===== src/rtl/strength_log_pkg.sv =====
// strength_log_pkg: shared encodings, constants and FSM state for the strength change logger.
// Macro STRENGTH_CHANGE_LOG_EN selects the comparison mask: defined compares the full
// 8-bit code, undefined compares only the value field [7:6].
package strength_log_pkg;
    localparam int CODE_W  = 8;
    localparam int VAL_LSB = 6;
    localparam int S0_LSB  = 3;
    localparam int S1_LSB  = 0;
    localparam logic [1:0] V_0 = 2'b00;
    localparam logic [1:0] V_1 = 2'b01;
    localparam logic [1:0] V_Z = 2'b10;
    localparam logic [1:0] V_X = 2'b11;
    localparam logic [CODE_W-1:0] SHADOW_RST = {V_Z, 3'd0, 3'd0};
`ifdef STRENGTH_CHANGE_LOG_EN
    localparam logic [CODE_W-1:0] CMP_MASK = 8'hFF;
`else
    localparam logic [CODE_W-1:0] CMP_MASK = 8'hC0;
`endif
    typedef enum logic {IDLE, SCAN} state_e;
endpackage


===== src/rtl/strength_change_logger_if.sv =====
// strength_change_logger_if: sample strobe and record-drain signals of the change logger.
// Ports: net_in/sample_en/rec_ready driven by master; sample_rdy, rec_valid, rec_idx,
// rec_val, rec_ts, fifo_count driven by slave (the logger).
interface strength_change_logger_if #(
    parameter int NUM_NETS = 8,
    parameter int TS_W     = 16,
    parameter int DEPTH    = 16
);
    logic [NUM_NETS*8-1:0]       net_in;
    logic                        sample_en;
    logic                        sample_rdy;
    logic                        rec_valid;
    logic                        rec_ready;
    logic [$clog2(NUM_NETS)-1:0] rec_idx;
    logic [7:0]                  rec_val;
    logic [TS_W-1:0]             rec_ts;
    logic [$clog2(DEPTH):0]      fifo_count;
    modport master (output net_in, sample_en, rec_ready,
                    input  sample_rdy, rec_valid, rec_idx, rec_val, rec_ts, fifo_count);
    modport slave  (input  net_in, sample_en, rec_ready,
                    output sample_rdy, rec_valid, rec_idx, rec_val, rec_ts, fifo_count);
endinterface


===== src/rtl/sync_fifo_fwft.sv =====
// sync_fifo_fwft: first-word-fall-through FIFO, W bits wide, DEPTH (power of 2) entries.
// Ports: clk, rst_n (async low); push/din write; pop consumes head; dout shows head
// (zero when empty); full, empty, count status.
module sync_fifo_fwft #(
    parameter int W     = 8,
    parameter int DEPTH = 16
) (
    input  logic                     clk,
    input  logic                     rst_n,
    input  logic                     push,
    input  logic [W-1:0]             din,
    input  logic                     pop,
    output logic [W-1:0]             dout,
    output logic                     full,
    output logic                     empty,
    output logic [$clog2(DEPTH):0]   count
);
    localparam int AW = $clog2(DEPTH);
    logic [W-1:0]  mem_q [DEPTH];
    logic [AW-1:0] wr_q, wr_d, rd_q, rd_d;
    logic [AW:0]   cnt_q, cnt_d;
    logic          do_push, do_pop;
    always_comb begin
        empty   = cnt_q == '0;
        full    = cnt_q == (AW+1)'(DEPTH);
        do_pop  = pop && !empty;
        // a pop in the same cycle frees the slot, so a push into a full FIFO is legal
        do_push = push && (!full || do_pop);
        wr_d    = wr_q + AW'(do_push);
        rd_d    = rd_q + AW'(do_pop);
        cnt_d   = cnt_q + (AW+1)'(do_push) - (AW+1)'(do_pop);
        dout    = empty ? '0 : mem_q[rd_q];
        count   = cnt_q;
    end
    always_ff @(posedge clk or negedge rst_n) begin
        if (!rst_n) begin
            wr_q  <= '0;
            rd_q  <= '0;
            cnt_q <= '0;
        end else begin
            wr_q  <= wr_d;
            rd_q  <= rd_d;
            cnt_q <= cnt_d;
        end
    end
    always_ff @(posedge clk) begin
        if (do_push) mem_q[wr_q] <= din;
    end
endmodule


===== src/rtl/strength_change_logger.sv =====
// strength_change_logger: logs per-net value/strength changes as time-stamped FIFO records.
// Ports: clk, rst_n (async low); bus (slave modport): net_in codes, sample_en/sample_rdy
// strobe, rec_valid/rec_ready/rec_idx/rec_val/rec_ts record drain, fifo_count.
// Macro STRENGTH_CHANGE_LOG_EN: defined logs strength-only changes too; undefined
// compares only the value field.
module strength_change_logger
    import strength_log_pkg::*;
#(
    parameter int NUM_NETS = 8,
    parameter int TS_W     = 16,
    parameter int DEPTH    = 16
) (
    input logic                    clk,
    input logic                    rst_n,
    strength_change_logger_if.slave bus
);
    localparam int IW = $clog2(NUM_NETS);
    localparam int RW = IW + CODE_W + TS_W;
    state_e                state_q, state_d;
    logic [NUM_NETS-1:0]   pending_q, pending_d, changed;
    logic [CODE_W-1:0]     shadow_q [NUM_NETS];
    logic [CODE_W-1:0]     shadow_d [NUM_NETS];
    logic [TS_W-1:0]       ts_q, ts_d, ts_latch_q, ts_latch_d;
    logic [IW-1:0]         pick;
    logic                  push, full, empty;
    logic [RW-1:0]         head;
    always_comb begin
        pick = '0;
        // descending scan so the lowest pending index wins
        for (int i = NUM_NETS - 1; i >= 0; i--) if (pending_q[i]) pick = IW'(i);
        for (int i = 0; i < NUM_NETS; i++)
            changed[i] = ((bus.net_in[CODE_W*i +: CODE_W] ^ shadow_q[i]) & CMP_MASK) != '0;
    end
    always_comb begin
        state_d    = state_q;
        pending_d  = pending_q;
        shadow_d   = shadow_q;
        ts_d       = ts_q + 1'b1;
        ts_latch_d = ts_latch_q;
        push       = 1'b0;
        if (state_q == IDLE) begin
            if (bus.sample_en) begin
                pending_d  = changed;
                ts_latch_d = ts_q;
                state_d    = |changed ? SCAN : IDLE;
                for (int i = 0; i < NUM_NETS; i++)
                    shadow_d[i] = changed[i] ? bus.net_in[CODE_W*i +: CODE_W] : shadow_q[i];
            end
        end else if (!full || bus.rec_ready) begin
            push            = 1'b1;
            pending_d[pick] = 1'b0;
            state_d         = pending_d == '0 ? IDLE : SCAN;
        end
    end
    always_ff @(posedge clk or negedge rst_n) begin
        if (!rst_n) begin
            state_q    <= IDLE;
            pending_q  <= '0;
            ts_q       <= '0;
            ts_latch_q <= '0;
            for (int i = 0; i < NUM_NETS; i++) shadow_q[i] <= SHADOW_RST;
        end else begin
            state_q    <= state_d;
            pending_q  <= pending_d;
            ts_q       <= ts_d;
            ts_latch_q <= ts_latch_d;
            shadow_q   <= shadow_d;
        end
    end
    sync_fifo_fwft #(.W(RW), .DEPTH(DEPTH)) u_fifo (
        .clk   (clk),
        .rst_n (rst_n),
        .push  (push),
        .din   ({pick, shadow_q[pick], ts_latch_q}),
        .pop   (bus.rec_ready),
        .dout  (head),
        .full  (full),
        .empty (empty),
        .count (bus.fifo_count)
    );
    assign bus.sample_rdy = state_q == IDLE;
    assign bus.rec_valid  = !empty;
    assign {bus.rec_idx, bus.rec_val, bus.rec_ts} = head;
endmodule


===== src/flat_wrapper.sv =====
// flat-port wrapper written by rule: the top's interface ports become plain ports
module strength_change_logger_flat import strength_log_pkg::*;
#(
    parameter int NUM_NETS = 8,
    parameter int TS_W     = 16,
    parameter int DEPTH    = 16
)
  (clk, rst_n, bus_net_in, bus_sample_en, bus_rec_ready, bus_sample_rdy, bus_rec_valid, bus_rec_idx, bus_rec_val, bus_rec_ts, bus_fifo_count);
  strength_change_logger_if #(.NUM_NETS(NUM_NETS), .TS_W(TS_W), .DEPTH(DEPTH)) bus_i ();
  input logic clk;
  input logic rst_n;
  input wire logic [$bits(bus_i.net_in)-1:0] bus_net_in;
  input wire logic [$bits(bus_i.sample_en)-1:0] bus_sample_en;
  input wire logic [$bits(bus_i.rec_ready)-1:0] bus_rec_ready;
  output wire logic [$bits(bus_i.sample_rdy)-1:0] bus_sample_rdy;
  output wire logic [$bits(bus_i.rec_valid)-1:0] bus_rec_valid;
  output wire logic [$bits(bus_i.rec_idx)-1:0] bus_rec_idx;
  output wire logic [$bits(bus_i.rec_val)-1:0] bus_rec_val;
  output wire logic [$bits(bus_i.rec_ts)-1:0] bus_rec_ts;
  output wire logic [$bits(bus_i.fifo_count)-1:0] bus_fifo_count;
  assign bus_i.net_in = bus_net_in;
  assign bus_i.sample_en = bus_sample_en;
  assign bus_i.rec_ready = bus_rec_ready;
  assign bus_sample_rdy = bus_i.sample_rdy;
  assign bus_rec_valid = bus_i.rec_valid;
  assign bus_rec_idx = bus_i.rec_idx;
  assign bus_rec_val = bus_i.rec_val;
  assign bus_rec_ts = bus_i.rec_ts;
  assign bus_fifo_count = bus_i.fifo_count;
  strength_change_logger #(.NUM_NETS(NUM_NETS), .TS_W(TS_W), .DEPTH(DEPTH)) u_core (.clk(clk), .rst_n(rst_n), .bus(bus_i));
endmodule

===== config.mk =====
export PLATFORM = asap7
export DESIGN_NAME = strength_change_logger_flat
export DESIGN_NICKNAME = d
export VERILOG_FILES = /design/src/rtl/strength_log_pkg.sv /design/src/rtl/strength_change_logger_if.sv /design/src/rtl/sync_fifo_fwft.sv /design/src/rtl/strength_change_logger.sv /design/src/flat_wrapper.sv
export SDC_FILE = /design/constraint.sdc
export NUM_CORES = 1
export LEC_CHECK = 0
export BUFFER_PORTS_ARGS = -buffer_cell BUFx2_ASAP7_75t_R
export CAP_MARGIN = 20
export CORE_ASPECT_RATIO = 1.75
export CORE_UTILIZATION = 60
export CORNER = BC
export CTS_BUF_LIST = BUFx4_ASAP7_75t_R BUFx8_ASAP7_75t_R
export CTS_CLUSTER_DIAMETER = 50
export DETAILED_ROUTE_END_ITERATION = 16
export PLACE_DENSITY = 0.9
export SYNTH_ARGS = -nofsm -noshare
export SYNTH_HDL_FRONTEND = slang
export SYNTH_HIERARCHICAL = 1
export SYNTH_MINIMUM_KEEP_SIZE = 0
export SYNTH_SLANG_ARGS = --single-unit
export TNS_END_PERCENT = 30

===== constraint.sdc =====
# times in ps, capacitances in fF
create_clock -name clk -period 470 [get_ports clk]
set_input_delay 94 -clock clk [delete_from_list [all_inputs] [get_ports clk]]
set_output_delay 94 -clock clk [all_outputs]
set_load 1 [all_outputs]

==> impl_metrics.env, run 1 <==
export IMPL_power_total_uw=10450
export IMPL_synthFlopType="DFFHQNx1"
export IMPL_cts_tree="built"
export IMPL_setup_violations=0
export IMPL_synth_top_cell_by_area="DFFHQNx1"
export IMPL_drtIter0Drc=579
export IMPL_track_usage=0.1198
export IMPL_drv_cap=0
export IMPL_grt_setup_unrepaired="no"
export IMPL_drive_gt1_frac=0.2635
export IMPL_die_w_um=21.01
export IMPL_timing_rr_end="u_core/u_fifo/count[4]"
export IMPL_avgSynthCellArea_um2=0.1323
export IMPL_clk_latency_ps=69
export IMPL_worstPathRequired_ps=376
export IMPL_firstDrtPassIters=6
export IMPL_cp_start_kind="register"
export IMPL_leakagePower_uw=0.2284
export IMPL_cts_root_buffer="BUFx8"
export IMPL_r2r_cells=15
export IMPL_die_area_um2=740.7
export IMPL_first_global_vias=23210
export IMPL_drc=0
export IMPL_grt_ovfl_total=0
export IMPL_critical_path_class="register to output pin"
export IMPL_timing_rr_start="u_core/u_fifo/count[2]"
export IMPL_ir_drop_mv=8.486
export IMPL_worstMarginPinSlew_ps=259.2
export IMPL_grt_first_pass_wirelength_mm=11.62
export IMPL_dpl_worst_slack_ps=84.94
export IMPL_synth_yosys_warnings=34
export IMPL_async_flop_share=0.2145
export IMPL_syn_inst=2868
export IMPL_synth_most_common_cell="DFFHQNx1"
export IMPL_cts_buffers=55
export IMPL_core_area_um2=624.3
export IMPL_wirelength_mm=7.419
export IMPL_period_share=0.9897
export IMPL_vias=24800
export IMPL_max_slew_margin=0.1900
export IMPL_grt_max_degree=104
export IMPL_fin_tns_setup_ps=0
export IMPL_worst_r2r_setup_slack_ps=77
export IMPL_place_congestion=0.5873
export IMPL_setup_ws_ps=4.836
export IMPL_status="finished, final reports clean"
export IMPL_ant_nets=0
export IMPL_cts_hold_buffers_added=0
export IMPL_synth_area_um2=379.4
export IMPL_crit_fanout=103
export IMPL_h_tree_depth=2
export IMPL_via_per_inst=7.667
export IMPL_cts_post_setup_buffers_inserted=0
export IMPL_synth_seq_area_share=0.4500
export IMPL_maxSlewViolCount=0
export IMPL_io_pins=102
export IMPL_ys_ff_latch=550
export IMPL_end_kind="output pin"
export IMPL_antenna_cells=0
export IMPL_die_h_um=35.26
export IMPL_path_clk_slew_ps=13
export IMPL_port_buffers=101
export IMPL_num_rows=122
export IMPL_hp_class="primary input to async pin"
export IMPL_start_util=0.6076
export IMPL_syn_to_final_growth_pct=4.777
export IMPL_clock_skew_ps=5.721
export IMPL_critical_path_arrival_ps=371
export IMPL_synth_cell_types=42
export IMPL_max_freq_mhz=2150
export IMPL_wl_per_cell_um=2.294
export IMPL_final_nets=3023
export IMPL_powerDensity_mw_per_mm2=26290
export IMPL_period_needed_ps=465.2
export IMPL_hold_viol_final=0
export IMPL_hpwl_mm=4.982
export IMPL_synth_area_leaders="DFFHQNx1, DFFASRHQNx1, NAND2x1"
export IMPL_numClockSinks=550
export IMPL_yosysTopAreaCellShare=0.3321
export IMPL_clockBufferDepth=3
export IMPL_cts_resized_gates=0
export IMPL_yosys_top_cells_count="DFFHQNx1, NAND2x1, AO21x1"
[worst max-delay path, stage by stage, from the launching register on]
cell and delay, ps:
DFFASRHQNx1 59, BUFx6f 31, OA211x2 61, OR4x1 26
AO222x2 30, BUFx2 16
[final cells by class]
| class | count | area, um^2 |
|---|---|---|
| clock buffer | 81 | 13.01 |
| multi-input combinational | 1797 | 175.8 |
| fill | 2810 | 226.9 |
| tie | 118 | 5.161 |
| clock inverter | 12 | 0.8602 |
| timing repair buffer | 144 | 12.19 |
| inverter | 288 | 12.63 |
| tap | 244 | 7.115 |
| sequential | 550 | 170.7 |
[sequential cells by signal, summed over array words and instances, names as in the netlist]
signal               flops
u_core/ts_latch_q       16
u_core/shadow_q         64
u_core/ts_q             16
u_core/u_fifo/rd_q       4
u_core/u_fifo/mem_q    432
u_core/state_q           1
u_core/u_fifo/wr_q       4
u_core/pending_q         8
u_core/u_fifo/count      5
[through the flow]
| step | hold WS, ps | instance area (um^2) | util | instances |
|---|---|---|---|---|
| CTS | 34.21 | 397.5 | 0.6366 | 3234 |
| floorplan | 39.05 | 384.4 | - | 2984 |
| global placement | 40.36 | 383.6 | 0.6144 | 3141 |
| global route | 33.89 | 397.5 | 0.6366 | 3234 |
| detailed placement | 41.20 | 383.6 | 0.6144 | 3141 |
| finish | 38.93 | 397.5 | 0.6366 | 3234 |
[power by group]
part / internal [uW] / leakage [uW] / switching [uW] / total [uW]
clock: 712 / 0.0117 / 603 / 1320
sequential: 3310 / 0.0788 / 714 / 4020
combinational: 2590 / 0.138 / 2520 / 5110
[cell usage in the layout (no fill, tap or decap), types with 27 or more instances in the layout]
master and count:
AO21x1 385, AO21x2 28, AO222x2 27, BUFx2 100
BUFx8 65, DFFASRHQNx1 118, DFFHQNx1 432, INVx1 288
NAND2x1 399, NOR2x1 337, OA211x2 181, OA21x2 231
OR4x1 37, TIEHIx1 118, XOR2x2 28
[worst max-delay path by stage]
stage                                      start                     end  slack (ps)
final                      u_core/u_fifo/rd_q[1]          bus_rec_ts[10]           5
after global routing      u_core/u_fifo/count[2]          bus_rec_val[2]           3
after CTS                 u_core/u_fifo/count[2]           bus_rec_ts[9]          15
after detailed placement  u_core/u_fifo/count[2]  u_core/u_fifo/count[4]          85
after global placement    u_core/u_fifo/count[2]  u_core/u_fifo/count[4]          93
after floorplan           u_core/u_fifo/count[2]  u_core/u_fifo/count[4]         131
[kinds of logic after synthesis]
family | synth area share
buffers and inverters | 0.08694
AO/OA/AOI/OAI | 0.2467
other | 0.0002306
flip-flops | 0.4500
XOR/XNOR | 0.01564
AND/OR/NAND/NOR | 0.1993
adder cells (fa/ha/maj) | 0.001230
[routing by layer]
layer | GRT usage | wire length [um]
M7 | 0 | 0
M6 | 0 | 0
M5 | 0.02255 | 166
M4 | 0.02512 | 763
M3 | 0.2793 | 4082
M2 | 0.2498 | 2405
Note: power is estimated with default switching activity, not from simulation.
==> run 2: changes to the inputs <==
==> constraint.sdc (replaced) <==
# times in ps, capacitances in fF
create_clock -name clk -period 470 [get_ports clk]
set_input_delay 70.5 -clock clk [delete_from_list [all_inputs] [get_ports clk]]
set_output_delay 70.5 -clock clk [all_outputs]
set_load 1 [all_outputs]
==> run 2 against run 1 <==
Compared with the run above: critical path type unchanged; first-iteration DRC count rose by 11%; sequential cell count did not move; hold slack got worse by 24 ps; routed wire length rose by 1.3%; worst setup slack improved by 33 ps; total power rose by 0.41%; clock skew rose by 0.098 ps; sequential share of layout area fell by 0.097 points; combinational power barely moved; utilization rose by 0.14 points; non-clock buffer count fell by 3.
==> impl_metrics.env, run 2 (synthesis gave the netlist of run 1 again) <==
export IMPL_place_congestion=0.5807
export IMPL_top_register="u_core/u_fifo/mem_q"
export IMPL_drv_cap=0
export IMPL_io_pins=102
export IMPL_final_cell_mix="DFFHQNx1, NAND2x1, AO21x1"
export IMPL_drive_gt1_frac=0.2637
export IMPL_grt_max_degree=65
export IMPL_max_freq_mhz=2316
export IMPL_drc=0
export IMPL_crit_family="simple AND/OR/NAND/NOR gates"
export IMPL_switching_power_uw=3863
export IMPL_cts_resized_gates=0
export IMPL_hold_slack_ps=14.53
export IMPL_vias=25000
export IMPL_wirelength_mm=7.512
export IMPL_first_global_vias=22900
export IMPL_die_area_um2=740.7
export IMPL_p_sw_frac=0.3681
export IMPL_cts_post_setup_buffers_inserted=0
export IMPL_period_needed_ps=431.8
export IMPL_hp_class="primary input to register"
export IMPL_h_tree_depth=2
export IMPL_p_clk_frac=0.131
export IMPL_largest_reg_flops=432
export IMPL_grt_setup_unrepaired="no"
export IMPL_cp_cell_sequence="AND4x1 > NAND2x2 > AND3x1 > AO222x2 > BUFx2"
export IMPL_num_rows=122
export IMPL_slowest_stage="AND3x1"
export IMPL_core_area_um2=624.3
export IMPL_cts_root_buffer="BUFx8"
export IMPL_worstPathRequired_ps=400
export IMPL_drtIter0Drc=640
export IMPL_seq_power_share=0.384
export IMPL_intPower_uw=6631
export IMPL_timing_rr_start="u_core/u_fifo/count[2]"
export IMPL_worst_path_largest_cell_delay_ps=80
export IMPL_status="finished, final reports clean"
export IMPL_grt_first_pass_wirelength_mm=11.69
export IMPL_leakagePower_uw=0.2286
export IMPL_powerDensity_mw_per_mm2=26340
export IMPL_die_h_um=35.26
export IMPL_max_slew_margin=0.3868
export IMPL_reg_largest_list="u_core/u_fifo/mem_q: 432 flops, u_core/shadow_q: 64 flops"
export IMPL_path_clk_slew_ps=13
export IMPL_clk_latency_ps=71
export IMPL_hold_viol_final=0
export IMPL_setup_violations=0
export IMPL_nFillCells=2818
export IMPL_crit_path_start="u_core/u_fifo/count[2]"
export IMPL_firstDrtPassIters=6
export IMPL_ir_drop_mv=8.069
export IMPL_cts_buffers=55
export IMPL_maxSlewViolCount=0
export IMPL_syn_to_final_growth_pct=5.016
export IMPL_fin_tns_setup_ps=0
export IMPL_crit_fanout=27
export IMPL_combPwrFrac=0.485
export IMPL_hpwl_mm=4.816
export IMPL_critical_path_class="register to output pin"
export IMPL_clockBufferDepth=3
export IMPL_clock_skew_ps=5.819
export IMPL_ant_nets=0
export IMPL_antenna_cells=0
export IMPL_end_kind="output pin"
export IMPL_critPathBufInv=1
export IMPL_track_usage=0.1217
export IMPL_layout_commonest_cell="DFFHQNx1"
export IMPL_start_util=0.6076
export IMPL_cts_hold_buffers_added=0
export IMPL_final_nets=3020
export IMPL_die_w_um=21.01
export IMPL_port_buffers=101
export IMPL_period_share=0.9187
export IMPL_critical_path_arrival_ps=361
export IMPL_cp_start_kind="register"
export IMPL_via_per_inst=7.716
export IMPL_grt_ovfl_total=0
export IMPL_worstMarginPinSlew_ps=196.2
export IMPL_wl_per_cell_um=2.319
export IMPL_hp_start="bus_net_in[2]"
export IMPL_numClockSinks=550
export IMPL_cts_tree="built"
## run 2: cell types whose count changed in the layout (fill, tap and decap cells not counted)
cell          before  now
INVx1            288  292
BUFx3             26   23
INVx6              0    1
BUFx4             16   17
INVx2              4    6
CKINVDCx5p33       0    1
INVx3              7    4
INVx8              1    0
BUFx8             65   69
## run 2: worst paths after layout
kind                                                to  slack, ps  depth (start not counted)
min in group asynchronous          u_core/shadow_q[30]         28                          1
max                                     bus_rec_val[2]         38                          5
min                                u_core/shadow_q[58]         15                          2
max reg2reg                u_core/u_fifo/mem_q[15][19]         69                         11
min reg2reg                        u_core/pending_q[7]         42                          1
max in group asynchronous          u_core/shadow_q[39]        345                          2
## run 2: per-stage QoR
stage	worst slack [ps]	util	total power [uW]	std cells	instance area [um^2]
after global placement	94.81	0.6140	9005	3138	383.4
after CTS	38.69	0.6381	10450	3240	398.4
after detailed placement	86.56	0.6140	9101	3138	383.4
after global routing	29.38	0.6381	10790	3240	398.4
after floorplan	130.5	-	8565	2984	384.4
final	38.20	0.6381	10490	3240	398.4
## run 2: cell type report
type                       instances  area (um^2)  share of cell area
inverter                         288        12.63             0.03169
clock buffer                      86        13.81             0.03466
tap                              244        7.115             0.01786
clock inverter                    16        1.225            0.003074
tie                              118        5.161             0.01296
multi-input combinational       1797        175.8              0.4413
sequential                       550        170.7              0.4285
timing repair buffer             141        11.93             0.02994
## run 2: per-layer routing
layer	vias to the layer above	wire (um)	global-route usage
M7	-	0	0
M6	0	0	0
M5	0	187	0.02244
M4	167	858	0.02539
M2	13610	2379	0.2574
M1	9568	-	-
M3	1661	4087	0.2814
## run 2: power groups by stage
stage                     registers, uW  logic, uW  clock network [uW]
after floorplan                    3980       4580                   0
after global placement             4060       4950                   0
after detailed placement           4080       5020                   0
after CTS                          4030       5050                1380
after global routing               4080       5280                1430
final                              4030       5090                1380
==> run 3: changes to the inputs <==
Settings changed: CORE_UTILIZATION 60 to 34, PLACE_DENSITY 0.9 to 0.61.
==> run 3 against run 2 <==
Compared with the run above: sequential cell count did not move; utilization is 27 points lower; non-clock buffer count is 12 higher; total power up 0.62%; via count is 2.5% lower; global-route usage fell by 4.5 points.
==> impl_metrics.env, run 3 (synthesis gave the netlist of run 1 again) <==
export IMPL_clk_latency_ps=72
export IMPL_top_layer="M5"
export IMPL_grt_setup_unrepaired="no"
export IMPL_worstPathRequired_ps=400
export IMPL_max_slew_margin=0.3421
export IMPL_hp_class="primary input to async pin"
export IMPL_clock_skew_ps=5.945
export IMPL_path_clk_slew_ps=12
export IMPL_cts_hold_buffers_added=0
export IMPL_cts_tree="built"
export IMPL_syn_to_final_growth_pct=6.776
export IMPL_num_rows=163
export IMPL_port_buffers=101
export IMPL_vias=24370
export IMPL_m3_length_mm=4.358
export IMPL_grt_first_pass_wirelength_mm=12.25
export IMPL_wl_per_cell_um=2.392
export IMPL_numClockSinks=550
export IMPL_p_sw_frac=0.3664
export IMPL_cp_start_kind="register"
export IMPL_seq_power_share=0.380
export IMPL_cts_buffers=59
export IMPL_firstDrtPassIters=5
export IMPL_worstMarginPinSlew_ps=210.5
export IMPL_first_global_vias=21860
export IMPL_place_congestion=0.5392
export IMPL_die_area_mm2=0.001259
export IMPL_final_cell_mix="DFFHQNx1, NAND2x1, AO21x1"
export IMPL_ir_drop_mv=5.962
export IMPL_grt_ovfl_total=0
export IMPL_cts_resized_gates=0
export IMPL_period_share=0.9239
export IMPL_track_usage=0.07681
export IMPL_m2Wirelength_mm=3.157
export IMPL_start_util=0.3418
export IMPL_hpwl_mm=5.230
export IMPL_largest_reg_flops=432
export IMPL_critical_path_class="register to output pin"
export IMPL_reg_largest_list="u_core/u_fifo/mem_q: 432 flops, u_core/shadow_q: 64 flops"
export IMPL_cts_root_buffer="BUFx8"
export IMPL_m4WireLength_um=503
export IMPL_critical_path_arrival_ps=364
export IMPL_power_total_uw=10560
export IMPL_layout_commonest_cell="DFFHQNx1"
export IMPL_cts_post_setup_buffers_inserted=0
export IMPL_max_freq_mhz=2303
export IMPL_end_kind="output pin"
export IMPL_io_pins=102
export IMPL_crit_fanout=75
export IMPL_ant_nets=0
export IMPL_h_tree_depth=2
export IMPL_clockBufferDepth=3
export IMPL_maxSlewViolCount=0
export IMPL_final_nets=3036
export IMPL_period_needed_ps=434.2
export IMPL_core_area_mm2=0.001110
export IMPL_top_register="u_core/u_fifo/mem_q"
export IMPL_hold_viol_final=0
export IMPL_grt_max_degree=77
export IMPL_via_per_inst=7.125
export IMPL_drive_gt1_frac=0.2689
export IMPL_setup_violations=0
export IMPL_antenna_cells=0
export IMPL_drc=0
export IMPL_die_w_um=27.25
export IMPL_leakagePower_uw=0.2306
export IMPL_intPower_uw=6690
export IMPL_switching_power_uw=3869
export IMPL_fin_tns_setup_ps=0
export IMPL_p_clk_frac=0.135
export IMPL_drv_cap=0
export IMPL_powerDensity_mw_per_mm2=26070
export IMPL_combPwrFrac=0.485
export IMPL_drtIter0Drc=486
export IMPL_nFillCells=5314
export IMPL_wirelength_mm=8.181
export IMPL_status="finished, final reports clean"
export IMPL_die_h_um=46.19
run 3: cell types whose count changed in the layout (fill, tap and decap cells not counted), moves of 2 or more:
cell / change
BUFx6f: +3
BUFx3: +8
INVx3: +2
INVx4: +2
BUFx4: +6
INVx1: -4
run 3: worst max-delay path, stage by stage (launching register included):
cell and delay [ps]:
DFFASRHQNx1 71, BUFx6f 35, OA211x2 56, OR4x1 26, AO222x2 28, BUFx2 15
run 3: path summary, 6_finish.rpt:
check	startpoint	to	slack [ps]	cells past startpoint
worst max-delay path	u_core/u_fifo/rd_q[1]	bus_rec_ts[14]	36	5
worst min-delay path	rst_n	u_core/ts_latch_q[5]	8	1
worst max register to register	u_core/u_fifo/count[2]	u_core/u_fifo/count[4]	77	15
worst min register to register	u_core/pending_q[7]	u_core/pending_q[7]	42	1
max in group asynchronous	rst_n	u_core/shadow_q[56]	344	3
min in group clk	bus_net_in[28]	u_core/shadow_q[36]	13	2
run 3: through the flow:
step | instance area, um^2 | util | hold slack (ps) | std cells | setup slack (ps)
6_report | 405.1 | 0.3650 | 7.905 | 3420 | 35.78
5_1_grt | 405.1 | 0.3650 | 0.5573 | 3420 | 29.88
4_1_cts | 404.7 | 0.3647 | 2.498 | 3419 | 30.71
3_5_place_dp | 389.3 | 0.3507 | 41.98 | 3313 | 86.25
3_3_place_gp | 389.3 | 0.3507 | 41.80 | 3313 | 89.96
2_1_floorplan | 384.4 | - | 39.05 | 2984 | 130.5
run 3: area by class of cell:
cell class / count / area, um^2 / area share
Clock inverter: 13 / 0.8748 / 0.002160
Tie cell: 118 / 5.161 / 0.01274
Clock buffer: 93 / 14.59 / 0.03603
Timing Repair Buffer: 153 / 13.38 / 0.03304
Tap cell: 408 / 11.90 / 0.02937
Multi-Input combinational cell: 1797 / 175.8 / 0.4341
Sequential cell: 550 / 170.7 / 0.4214
Inverter: 288 / 12.63 / 0.03117
run 3: metal layers:
layer | up-vias | global-route usage
M7 | - | 0
M6 | 0 | 0
M5 | 0 | 0.01342
M4 | 125 | 0.01731
M3 | 873 | 0.1726
M2 | 13770 | 0.1666
M1 | 9600 | -
run 3: power groups by stage:
| stage | Clock (uW) | Combinational, uW | Sequential (uW) |
|---|---|---|---|
| 3_3_place_gp | 0 | 5100 | 4060 |
| 3_5_place_dp | 0 | 5120 | 4060 |
| 2_1_floorplan | 0 | 4580 | 3980 |
| 5_1_grt | 1510 | 5380 | 4060 |
| 4_1_cts | 1450 | 5140 | 4010 |
| 6_report | 1430 | 5120 | 4010 |
